<file path="config.mk">
export PLATFORM = asap7
export DESIGN_NAME = wave_seq_ctrl
export DESIGN_NICKNAME = d
export VERILOG_FILES = /design/src/rtl/wave_seq_pkg.sv /design/src/rtl/wave_seq_table.sv /design/src/rtl/wave_seq_ctrl.sv
export SDC_FILE = /design/constraint.sdc
export NUM_CORES = 1
export LEC_CHECK = 0
export BUFFER_PORTS_ARGS = -buffer_cell BUFx4_ASAP7_75t_R
export CORE_MARGIN = 3
export CORE_UTILIZATION = 29
export CORNER = WC
export DETAILED_ROUTE_END_ITERATION = 8
export HOLD_SLACK_MARGIN = 6.0
export SETUP_SLACK_MARGIN = 5.0
export SLEW_MARGIN = 20
export SYNTH_ARGS = -nofsm -noshare
export SYNTH_HDL_FRONTEND = slang
export SYNTH_SLANG_ARGS = --single-unit
</file>
<file path="constraint.sdc">
# times in ps, capacitances in fF
create_clock -name clk -period 2150 [get_ports clk]
set_input_delay 0 -clock clk [delete_from_list [all_inputs] [get_ports clk]]
set_output_delay 0 -clock clk [all_outputs]
set_load 2 [all_outputs]
</file>
<file path="src/rtl/wave_seq_pkg.sv">
`default_nettype none
// +----------------------------------------------------------------------------+
// | Module      : wave_seq_pkg                                                 |
// | Description : Shared definitions for the waveform step sequencer:          |
// |               controller state encoding, switch-word field layout and the  |
// |               packed view of a step's generator configuration.             |
// | Ports       : none (package)                                               |
// | Revision    : 1.0 - initial release                                        |
// +----------------------------------------------------------------------------+
package wave_seq_pkg;

    // Switch word layout driven to the generator: {amp, func, freq}
    localparam int SW_W     = 13;
    localparam int FREQ_W   = 8;
    localparam int FREQ_LSB = 0;
    localparam int FUNC_W   = 3;
    localparam int FUNC_LSB = FREQ_LSB + FREQ_W;
    localparam int AMP_W    = 2;
    localparam int AMP_LSB  = FUNC_LSB + FUNC_W;

    // Controller state encoding
    localparam logic [1:0] c_ST_IDLE = 2'd0;
    localparam logic [1:0] c_ST_LOAD = 2'd1;
    localparam logic [1:0] c_ST_RUN  = 2'd2;

    typedef enum logic [1:0] {
        ST_IDLE = c_ST_IDLE,
        ST_LOAD = c_ST_LOAD,
        ST_RUN  = c_ST_RUN
    } state_e;

    // Generator-facing part of a step entry; the dwell field sits above it
    // in the table word and is sized by the instantiating module.
    typedef struct packed {
        logic [AMP_W-1:0]  amp;
        logic [FUNC_W-1:0] func;
        logic [FREQ_W-1:0] freq;
    } step_cfg_t;

endpackage
`default_nettype wire

</file>
<file path="src/rtl/wave_seq_table.sv">
`default_nettype none
// +----------------------------------------------------------------------------+
// | Module      : wave_seq_table                                               |
// | Description : STEPS x (DWELL_W+13) step table. Synchronous write port,     |
// |               asynchronous (combinational) read port, cleared by reset.    |
// | Ports       : clk, rst       - clock, async active-high reset              |
// |               wr_en/addr/data - write port                                 |
// |               rd_addr/rd_data - combinational read port                    |
// | Revision    : 1.0 - initial release                                        |
// +----------------------------------------------------------------------------+
module wave_seq_table
    import wave_seq_pkg::*;
#(
    parameter int STEPS   = 8,
    parameter int DWELL_W = 16
) (
    input  logic                       clk,
    input  logic                       rst,
    input  logic                       wr_en,
    input  logic [$clog2(STEPS)-1:0]   wr_addr,
    input  logic [DWELL_W+SW_W-1:0]    wr_data,
    input  logic [$clog2(STEPS)-1:0]   rd_addr,
    output logic [DWELL_W+SW_W-1:0]    rd_data
);

    localparam int c_AW = $clog2(STEPS);
    localparam int c_EW = DWELL_W + SW_W;

    logic [c_EW-1:0] w_mem [STEPS];

    generate
        for (genvar g = 0; g < STEPS; g++) begin : g_entry
            logic [c_EW-1:0] r_q;

            always_ff @(posedge clk or posedge rst) begin
                if (rst) begin
                    r_q <= '0;
                end else if (wr_en && (wr_addr == c_AW'(g))) begin
                    r_q <= wr_data;
                end
            end

            assign w_mem[g] = r_q;
        end
    endgenerate

    // A read on the same edge as a write returns the pre-write contents.
    assign rd_data = w_mem[rd_addr];

endmodule
`default_nettype wire

</file>
<file path="src/rtl/wave_seq_ctrl.sv">
`default_nettype none
// +----------------------------------------------------------------------------+
// | Module      : wave_seq_ctrl                                                |
// | Description : Step sequencer for the waveform generator. Walks a table of  |
// |               {dwell, amp, func, freq} steps, presenting each switch word  |
// |               while holding the generator in reset for one LOAD cycle,     |
// |               then releasing it for dwell ticks.                           |
// | Ports       : clk, rst        - clock, async active-high reset             |
// |               wr_en/addr/data - step table write port                      |
// |               last_step       - index of final program step                |
// |               start, stop     - run control (stop has priority)            |
// |               tick            - dwell time base pulse                      |
// |               sw_out, gen_rst - generator switch word and reset            |
// |               step_idx, busy, done - status                                |
// | Config      : WAVE_SEQ_LOOP_EN - when defined, the program repeats until   |
// |               stop/rst instead of returning to IDLE after one pass.        |
// | Revision    : 1.0 - initial release                                        |
// +----------------------------------------------------------------------------+
module wave_seq_ctrl
    import wave_seq_pkg::*;
#(
    parameter int STEPS   = 8,
    parameter int DWELL_W = 16
) (
    input  logic                       clk,
    input  logic                       rst,
    input  logic                       wr_en,
    input  logic [$clog2(STEPS)-1:0]   wr_addr,
    input  logic [DWELL_W+SW_W-1:0]    wr_data,
    input  logic [$clog2(STEPS)-1:0]   last_step,
    input  logic                       start,
    input  logic                       stop,
    input  logic                       tick,
    output logic [SW_W-1:0]           sw_out,
    output logic                       gen_rst,
    output logic [$clog2(STEPS)-1:0]   step_idx,
    output logic                       busy,
    output logic                       done
);

    localparam int c_AW = $clog2(STEPS);
    localparam int c_EW = DWELL_W + SW_W;

    logic [1:0]         r_state;
    logic [c_AW-1:0]    r_idx;
    logic [DWELL_W-1:0] r_cnt;
    logic [SW_W-1:0]    r_sw;
    logic               r_done;

    logic               w_at_last;
    logic [c_AW-1:0]    w_rd_addr;
    logic [c_EW-1:0]    w_rd_data;
    logic [DWELL_W-1:0] w_rd_dwell;
    logic [DWELL_W-1:0] w_dwell;

    assign w_at_last = (r_idx == last_step);

    // The table is always addressed with the index the next LOAD would apply:
    // step 0 from IDLE or at program end, otherwise the following step. The
    // increment wraps naturally because STEPS is a power of two, which lets a
    // run whose index is already past a lowered last_step come back round.
    assign w_rd_addr = ((r_state == c_ST_RUN) && !w_at_last) ? (r_idx + c_AW'(1)) : '0;

    wave_seq_table #(
        .STEPS   (STEPS),
        .DWELL_W (DWELL_W)
    ) u_table (
        .clk     (clk),
        .rst     (rst),
        .wr_en   (wr_en),
        .wr_addr (wr_addr),
        .wr_data (wr_data),
        .rd_addr (w_rd_addr),
        .rd_data (w_rd_data)
    );

    // A zero dwell still needs one tick to leave the step.
    assign w_rd_dwell = w_rd_data[c_EW-1:SW_W];
    assign w_dwell    = (w_rd_dwell == '0) ? DWELL_W'(1) : w_rd_dwell;

    always_ff @(posedge clk or posedge rst) begin
        if (rst) begin
            r_state <= c_ST_IDLE;
            r_idx   <= '0;
            r_cnt   <= '0;
            r_sw    <= '0;
            r_done  <= 1'b0;
        end else begin
            r_done <= 1'b0;
            if (stop) begin
                r_state <= c_ST_IDLE;
                r_idx   <= '0;
            end else begin
                case (r_state)
                    c_ST_IDLE: begin
                        if (start) begin
                            r_state <= c_ST_LOAD;
                            r_idx   <= w_rd_addr;
                            r_sw    <= w_rd_data[SW_W-1:0];
                            r_cnt   <= w_dwell;
                        end
                    end
                    c_ST_LOAD: begin
                        r_state <= c_ST_RUN;
                    end
                    c_ST_RUN: begin
                        if (tick) begin
                            if (r_cnt > DWELL_W'(1)) begin
                                r_cnt <= r_cnt - DWELL_W'(1);
                            end else if (!w_at_last) begin
                                r_state <= c_ST_LOAD;
                                r_idx   <= w_rd_addr;
                                r_sw    <= w_rd_data[SW_W-1:0];
                                r_cnt   <= w_dwell;
                            end else begin
                                r_done <= 1'b1;
`ifdef WAVE_SEQ_LOOP_EN
                                r_state <= c_ST_LOAD;
                                r_idx   <= w_rd_addr;
                                r_sw    <= w_rd_data[SW_W-1:0];
                                r_cnt   <= w_dwell;
`else
                                r_state <= c_ST_IDLE;
`endif
                            end
                        end
                    end
                    default: begin
                        r_state <= c_ST_IDLE;
                    end
                endcase
            end
        end
    end

    assign sw_out   = r_sw;
    assign gen_rst  = (r_state != c_ST_RUN);
    assign busy     = (r_state == c_ST_LOAD) || (r_state == c_ST_RUN);
    assign step_idx = r_idx;
    assign done     = r_done;

endmodule
`default_nettype wire

</file>
==> results of run 1 <==
## through the flow
step	cell area (sq um)	hold WS (ps)	util	setup WS [ps]	cells
after global placement	220.0	38.10	0.3227	1322	1791
after detailed placement	220.4	37.25	0.3234	1316	1793
after CTS	236.2	12.62	0.3465	1312	1951
after global routing	236.2	13.89	0.3465	1280	1951
final	236.2	18.01	0.3465	1302	1951
after floorplan	213.2	-7.386	-	851.3	1577
## where the power goes
part	leakage [nW]	total [mW]	internal, mW	switching (mW)
clock	130	0.0858	0.0436	0.0421
sequential	727	0.160	0.139	0.0205
combinational	1310	0.0912	0.0527	0.0372
total	2160	0.337	0.236	0.0997
## cell type report
cell class              count  share of cell area
multi-input cells         898              0.3819
well taps                 241             0.02975
inverters                  36            0.006976
flip-flops and latches    267              0.4285
tie cells                 267             0.04945
clock inverters             8            0.003025
clock buffers              21             0.02346
repair buffers            213             0.07692
## worst max-delay path: cells and delay by family, from the launching register on
kind | cells | cell delay, ps
AOI/OAI and AO/OA | 2 | 134
xor gates and xnor gates | 1 | 57
and+or+nand+nor | 3 | 167
buffers and inverters | 3 | 344
DFF | 1 | 86
## per-layer routing
layer	track usage	wire length [microns]
M5	0.007380	88
M3	0.1191	2565
M4	0.01194	472
M2	0.1379	2004
M6	0	0
M7	0	0
## state kept, by name, summed over array words and instances (netlist names)
| signal | cells |
|---|---|
| r_cnt | 16 |
| done | 1 |
| sw_out | 13 |
| u_table.g_entry.r_q | 232 |
| step_idx | 3 |
| r_state | 2 |
## synthesized netlist by cell type, drive strengths merged
master / instances / area [sq um]
AND2: 31 / 2.712
AND3: 55 / 4.826
AND4: 15 / 1.531
AND5: 1 / 0.1166
AO21: 86 / 7.523
AO22: 12 / 1.575
AO221: 45 / 6.561
AO222: 2 / 0.3499
AO32: 43 / 5.016
AOI21: 16 / 1.866
AOI22: 3 / 0.4374
BUF: 109 / 8.486
DFFASRHQN: 267 / 101.2
INV: 36 / 1.604
NAND2: 245 / 21.55
NOR2: 8 / 0.6998
NOR3: 1 / 0.1604
OA21: 244 / 24.90
OA211: 29 / 3.383
OA22: 3 / 0.4374
OAI21: 9 / 1.050
OAI22: 5 / 0.7290
OR2: 6 / 0.5249
OR3: 22 / 1.939
OR4: 3 / 0.3062
OR5: 7 / 0.8165
TIEHI: 1 / 0.04374
XNOR2: 6 / 1.021
XOR2: 1 / 0.1604
## cells by family after synthesis
group	Yosys count	synth area share
AO/OA/AOI/OAI	497	0.2671
AND/OR/NAND/NOR	394	0.1746
flip-flops	267	0.5022
buffers and inverters	145	0.05006
XOR/XNOR	7	0.005860
other	1	0.0002170
## worst max-delay path by stage
stage                            from   endpoint  cells past startpoint
final                     step_idx[0]  sw_out[2]                      9
after global routing      step_idx[1]   r_cnt[0]                     10
after floorplan                   rst       done                      1
after CTS                 step_idx[1]   r_cnt[0]                     10
after global placement    step_idx[0]   r_cnt[0]                      9
after detailed placement  step_idx[1]   r_cnt[0]                     10
==> summary.md, run 1 <==
| Metric | Value |
|---|---|
| Hold Violations, Final | `0` |
| RSZ-0062 raised after global routing | `false` |
| CTS Hold Bufs | `129` |
| Final wirelength | `between 5000 and 6000 microns` |
| Cts bufs inserted | `17` |
| Slew HR | `0.2323` |
| Post-Syn Area | `201.5 sq um` |
| Clk Latency, worst-skew pair | `123 ps` |
| Worst path max stage delay | `148 ps` |
| Worst Clk Skew | `11.42 ps` |
| Ys Warns | `1` |
| Max Clk Rate | `1179 MHz` |
| Fin nets | `1741` |
| IO Count | `60` |
| Vias | `about 15000` |
| Register area | `101.2 sq um` |
| Clk buf depth | `3` |
| Overall power | `0.3374 mW` |
| Hold path depth | `6` |
| Starting density of the core | `0.2957` |
| Setup tns final | `0 ps` |
| Die X | `32.36 microns` |
| Gr usage total | `0.05725` |
| Detailed Place HPWL | `3216 microns` |
| CTS root buf | `BUFx8` |
| Worst EP required | `between 2000 and 2500 ps` |
| Worst hold path class | `input port to register` |
| Share of post-route cells with drive strength above 1 | `0.3316` |
| Num rows | `96` |
| Worst EP arrival | `928 ps` |
| Hold EP | `step_idx[1]` |
| Final period util | `0.3946` |
| Die ar. | `0.001047 sq mm` |
| Chip height | `between 30 and 40 microns` |
| Remaining global-route overflow | `0` |
| Most frequent cells in the layout | `267 x DFFASRHQNx1, 267 x TIEHIx1, 244 x OA21x2, 243 x NAND2x1, 139 x BUFx2` |
| Max cap viols | `0` |
| Min-Delay Startpoint | `start` |
| Post-synthesis sequential area ratio | `0.5022` |
| Via/cell ratio | `between 7 and 8` |
| Critical path endpoint category | `register` |
| Critical R2R Launch | `step_idx[0]` |
| Tmin final | `around 850 ps` |
| Peak VDD IR | `0.4964 mV` |
| Cell mode on critical path | `BUFx2` |
| Crit-path slowest cell | `INVx1` |
| Power density over cell area | `~1400 mW/mm^2` |
| Setup Fix Bufs, Post-CTS | `0` |
| Global-route wire length before repair | `7766 microns` |
| # setup viols final | `0` |
| DRT Pass-1 Iters | `4` |
| R2R setup slack | `1302 ps` |
| # diodes | `0` |
| CTS tree | `done` |
| Fill count | `3281` |
| Reg clk slew, reported paths | `~23 ps` |
| Maximum fanout along the worst path | `26` |
| Crit Reg-Reg Endpoint | `sw_out[2]` |
| Drt drc | `0` |
| Depth of the most critical reg-to-reg path | `9` |
| Buffers on Ports | `59` |
| CTS Sinks | `267` |
| Area of the multi-input gates | `90.19 sq um` |
| Vias in the first global route | `13160` |
| Yosys cell types | `37` |
| Crit path kind | `register to register` |
| Syn-to-layout area delta | `17.19%` |
| 1st-iter DRT viols | `349` |
| Post-synthesis area per instance | `0.1537 sq um` |
| Register bit total from synthesis | `between 200 and 300` |
| Final Max Tran Viols | `0` |
| Remaining antenna violation count | `0` |
| CP startpoint kind | `register` |
| Largest net degree at the start of global routing | `76` |
| Worst slew pin tran | `245.7 ps` |
| Routability Congestion | `0.5617` |
| Core Region | `681.6 sq um` |
| Synthesized netlist cell count | `1311` |
| CTS H-tree depth | `1` |
| WL per Instance | `2.630 microns` |
| Status | `complete, no violations` |
| CP Cell Sequence | `BUFx2, XNOR2x1, NOR3x1, AND3x1, OR3x1, BUFx2, INVx1, OA211x2, AOI21x1` |
| Leakage power | `2163 nW` |
Note: power is estimated with default switching activity, not from simulation.
==> run 2, diff against run 1 <==
- clock period: 2150 -> 860 ps (I/O delays scaled with it)
==> run 2 against run 1 <==
Net effect: design area barely moved; hold slack got worse by 4.2 ps; first-iteration DRC count up 27%; count of clock-buffer cells in the layout increased by 3; global-route usage hardly changed; die area stayed put; sequential share of layout area about the same; critical endpoint is now r_cnt[0]; sequential cell count did not move.
==> summary.md, run 2 (synthesis gave the netlist of run 1 again) <==
| Metric | Value |
|---|---|
| Crit Reg-Reg Endpoint | `r_cnt[0]` |
| # setup viols final | `0` |
| Tmin final | `743.4 ps` |
| Worst slew pin tran | `233.6 ps` |
| GRT Max-Usage Layer | `M2` |
| RSZ-0062 raised after global routing | `false` |
| Crit path kind | `register to register` |
| CTS Sinks | `roughly 270` |
| Share of post-route cells with drive strength above 1 | `0.3335` |
| Fill count | `3224` |
| Status | `complete, no violations` |
| Power density over cell area | `3548 mW/mm^2` |
| CTS H-tree depth | `1` |
| Die X | `32.36 microns` |
| 1st-iter DRT viols | `between 400 and 500` |
| Gr usage total | `0.05729` |
| # resized after CTS | `0` |
| Routability Congestion | `0.5594` |
| Syn-to-layout area delta | `17.21%` |
| CTS tree | `done` |
| Largest net degree at the start of global routing | `70` |
| Detailed Place HPWL | `3167 microns` |
| Setup Slack @ Placement | `136.8 ps` |
| Overall power | `between 0.8 and 0.9 mW` |
| Max reg flops | `232` |
| R2R setup slack | `117 ps` |
| Max Clk Rate | `1345 MHz` |
| Maximum fanout along the worst path | `39` |
| # diodes | `0` |
| Starting density of the core | `0.2957` |
| Global-route wire length before repair | `between 7000 and 8000 microns` |
| Global routing usage on M2 | `0.1392` |
| Final period util | `0.8644` |
| Hold slack | `between 10 and 15 ps` |
| Buffers on Ports | `59` |
| Chip height | `around 32 microns` |
| Cts bufs inserted | `17` |
| Leakage power | `2162 nW` |
| Via/cell ratio | `between 7 and 8` |
| DRT Pass-1 Iters | `5` |
| Remaining global-route overflow | `0` |
| Most flop-heavy register | `u_table.g_entry.r_q` |
| WL per Instance | `2.665 microns` |
| Die ar. | `0.001047 sq mm` |
| Slew HR | `0.2700` |
| Core Region | `681.6 sq um` |
| Fin util | `0.3466` |
| GR M3 Demand/Resource | `0.1166` |
| Worst hold path class | `input port to async pin` |
| Peak VDD IR | `1.172 mV` |
| Hold Violations, Final | `0` |
| Reg clk slew, reported paths | `23 ps` |
| Clk Latency, worst-skew pair | `approximately 120 ps` |
| Critical R2R Launch | `step_idx[0]` |
| Final setup margin | `116.6 ps` |
| M4 Use GR | `0.01355` |
| Critical path endpoint category | `register` |
| Setup tns final | `0 ps` |
| IO Count | `60` |
| Depth of the most critical reg-to-reg path | `8` |
| Max cap viols | `0` |
| Most frequent cells in the layout | `267 x DFFASRHQNx1, 267 x TIEHIx1, 244 x OA21x2, 243 x NAND2x1, 149 x BUFx2` |
| CTS root buf | `BUFx8` |
| Drt drc | `0` |
| Worst EP required | `around 950 ps` |
| Vias | `14990` |
| Worst Clk Skew | `10.82 ps` |
| Clk buf depth | `3` |
| Remaining antenna violation count | `0` |
| Final wirelength | `5212 microns` |
| CP startpoint kind | `register` |
| Worst EP arrival | `a little over 800 ps` |
| Final Max Tran Viols | `0` |
| Num rows | `96` |
| Fin nets | `1747` |
| Vias in the first global route | `~13000` |
## run 2: changes by cell type in the layout (fill, tap and decap cells not counted), sizes merged
cell  delta
BUF      +9
INV      -4
## run 2: per-stage QoR
| stage | area, sq um | instances |
|---|---|---|
| floorplan | 213.2 | 1577 |
| global route | 236.2 | 1956 |
| global placement | 220.4 | 1796 |
| CTS | 236.1 | 1954 |
| detailed placement | 220.4 | 1796 |
| finish | 236.2 | 1956 |
## run 2: power breakdown
group / switching, mW / leakage (nW) / total [mW] / internal (mW)
clock: 0.101 / 128 / 0.212 / 0.111
combinational: 0.0937 / 1310 / 0.227 / 0.132
sequential: 0.0504 / 727 / 0.399 / 0.348
## run 2: timing repair
item,4_1_cts,5_1_grt
hold endpoints to repair,320,0
hold buffers,130,0
setup buffers,0,0
## run 2: layer usage
metal / vias up / wire length (microns)
M3: 983 / 2544
M5: 0 / 98
M7: - / 0
M6: 0 / 0
M2: 8741 / 2039
M4: 88 / 530
M1: 5182 / -
## run 2: cell type report
| class | instances | area, sq um | area share |
|---|---|---|---|
| sequential | 267 | 101.2 | 0.4285 |
| timing repair buffer | 219 | 18.28 | 0.07740 |
| multi-input combinational | 898 | 90.19 | 0.3818 |
| inverter | 36 | 1.677 | 0.007098 |
| tie | 267 | 11.68 | 0.04944 |
| clock inverter | 4 | 0.2916 | 0.001234 |
| clock buffer | 24 | 5.861 | 0.02481 |
| tap | 241 | 7.028 | 0.02975 |
## run 2: critical path: stages (launching register included)
cell and delay, ps:
DFFASRHQNx1 133, XOR2x2 85, AND3x1 82, NAND2x2 135, AO221x1 77, AO32x1 51, AND4x1 54, AND4x1 49
OA21x2 35
## run 2: worst max path at each step
stage | from | endpoint | slack [ps]
after global placement | step_idx[0] | r_cnt[0] | 148
after detailed placement | step_idx[0] | r_cnt[0] | 137
after global routing | step_idx[0] | r_cnt[0] | 99
after CTS | step_idx[0] | r_cnt[0] | 129
final | step_idx[0] | r_cnt[0] | 117
after floorplan | rst | done | 224
==> run 3, diff against run 2 <==
- clock period: 860 -> 680 ps (I/O delays scaled with it)
==> run 3 against run 2 <==
Net effect: total power up 27%; hold slack got worse by 3.0 ps; sequential share of layout area down 0.48 points; critical endpoint unchanged; design area increased by 1.1%; fmax grew 14%; final cell count grew 0.92%; largest cell class unchanged; global-route usage is 0.11 points lower; register-to-register slack lost 90 ps; clock power is 28% higher; highest routed layer unchanged; sequential power up 27%; non-clock buffer count rose by 19; first-iteration DRC count shrank 21%.
==> summary.md, run 3 (synthesis gave the netlist of run 1 again) <==
| Metric | Value |
|---|---|
| Starting density of the core | `0.2957` |
| Die ar. | `0.001047 sq mm` |
| Tmin final | `653.5 ps` |
| Drt drc | `0` |
| Area of the multi-input gates | `90.19 sq um` |
| Vias in the first global route | `approximately 13000` |
| Cell mode on critical path | `AND4x1` |
| Hold Violations, Final | `0` |
| # setup viols final | `0` |
| Depth of the most critical reg-to-reg path | `9` |
| Max cap viols | `0` |
| M2 wire length | `between 2000 and 2500 microns` |
| Num rows | `96` |
| CTS tree | `done` |
| Register area | `101.2 sq um` |
| CP Cell Sequence | `XNOR2x1, OR3x2, BUFx3, NAND2x2, OA211x2, AO32x1, AND4x1, AND4x1, OA21x2` |
| Comb pwr share | `0.272` |
| Most flop-heavy register | `u_table.g_entry.r_q` |
| Peak VDD IR | `between 1.5 and 2 mV` |
| Switch share | `0.2904` |
| Status | `complete, no violations` |
| Setup tns final | `0 ps` |
| # diodes | `0` |
| Critical R2R Launch | `step_idx[0]` |
| Max reg flops | `232` |
| Worst Clk Skew | `a little over 10 ps` |
| Switching power | `0.3095 mW` |
| Gr usage total | `0.05617` |
| Share of post-route cells with drive strength above 1 | `0.3405` |
| Maximum fanout along the worst path | `20` |
| Hold slack | `10.87 ps` |
| Clk Latency, worst-skew pair | `121 ps` |
| Global-route wire length before repair | `7632 microns` |
| WL per Instance | `around 2.6 microns` |
| Sequential share of power | `0.473` |
| R2R setup slack | `26 ps` |
| Max Clk Rate | `1530 MHz` |
| Fin util | `0.3505` |
| Cell Int Power | `0.7539 mW` |
| Crit Reg-Reg Endpoint | `r_cnt[0]` |
| Fill count | `3280` |
| Vias | `14850` |
| Worst EP arrival | `743 ps` |
| Remaining antenna violation count | `0` |
| CTS root buf | `BUFx8` |
| DR WL M4 | `around 500 microns` |
| Largest net degree at the start of global routing | `100` |
| Overall power | `1.066 mW` |
| Die X | `roughly 32 microns` |
| Worst slew pin tran | `237.5 ps` |
| Power density over cell area | `between 4000 and 5000 mW/mm^2` |
| Worst path max stage delay | `between 100 and 150 ps` |
| Worst EP required | `roughly 770 ps` |
| Core Region | `681.6 sq um` |
| Crit path kind | `register to register` |
| Fin nets | `roughly 1800` |
| Critical path endpoint category | `register` |
| Buffers on Ports | `59` |
| CTS Sinks | `267` |
| Routability Congestion | `0.5685` |
| CTS H-tree depth | `1` |
| IO Count | `60` |
| M3 Routed Length | `2451 microns` |
| RSZ-0062 raised after global routing | `false` |
| Remaining global-route overflow | `0` |
| Slew HR | `0.2579` |
| Setup Fix Bufs, Post-CTS | `0` |
| Crit-path slowest cell | `DFFASRHQNx1` |
| Via/cell ratio | `7.521` |
| Clk network pwr share | `0.255` |
| Clk buf depth | `3` |
| Worst hold path class | `input port to async pin` |
| Final Max Tran Viols | `0` |
| Detailed Place HPWL | `approximately 3300 microns` |
| Max layer used | `M5` |
| 1st-iter DRT viols | `351` |
| CP startpoint kind | `register` |
| Syn-to-layout area delta | `18.54%` |
| Final wirelength | `5058 microns` |
| Chip height | `32.36 microns` |
| Cts bufs inserted | `17` |
| DRT Pass-1 Iters | `4` |
| Reg clk slew, reported paths | `roughly 26 ps` |
| Leakage power | `2229 nW` |
| Final period util | `0.9611` |
| Most frequent cells in the layout | `267 x DFFASRHQNx1, 267 x TIEHIx1, 244 x OA21x2, 243 x NAND2x1, 158 x BUFx2` |
## run 3: area by class of cell
type                    instances  area share
tie cells                     267     0.04888
repair buffers                238     0.08709
multi-input cells             898      0.3775
clock buffers                  23     0.02490
inverters                      36    0.007018
flip-flops and latches        267      0.4237
well taps                     241     0.02942
clock inverters                 4    0.001526
## run 3: how the worst max path moves through the flow
stage,start,to,slack [ps]
6_report,step_idx[0],r_cnt[0],26
5_1_grt,step_idx[0],r_cnt[0],11
4_1_cts,step_idx[0],r_cnt[0],33
3_5_place_dp,step_idx[0],r_cnt[0],38
3_3_place_gp,step_idx[0],r_cnt[0],52
2_1_floorplan,rst,done,44
## run 3: power by group through the flow
stage          combinational (mW)  clock (mW)  sequential [mW]
2_1_floorplan               0.229           0            0.500
3_3_place_gp                0.269           0            0.511
3_5_place_dp                0.271           0            0.510
4_1_cts                     0.288       0.275            0.504
5_1_grt                     0.305       0.286            0.509
6_report                    0.290       0.272            0.505
## run 3: critical path, delay by kind of cell (launching register included)
family / cells / cell delay, ps
AOI/OAI and AO/OA: 3 / 138
xor gates and xnor gates: 1 / 54
buffers and inverters: 1 / 61
DFF: 1 / 130
and+or+nand+nor: 4 / 231
## run 3: layer usage
metal | track usage | vias up
M7 | 0 | -
M6 | 0 | 0
M5 | 0.008284 | 0
M4 | 0.01304 | 70
M3 | 0.1124 | 901
M2 | 0.1386 | 8659
M1 | - | 5216
## run 3: per-stage QoR
stage	area, sq um	worst slack (ps)	std cells
detailed placement	221.9	38.01	1814
CTS	237.8	33.29	1971
global route	238.9	11.29	1974
finish	238.9	26.46	1974
global placement	221.9	52.43	1814
floorplan	213.2	44.39	1577
## run 3: what timing repair did
action	CTS	global route
endpoints found under the hold margin	308	0
hold buffers	130	0
endpoints found under the setup margin	0	0
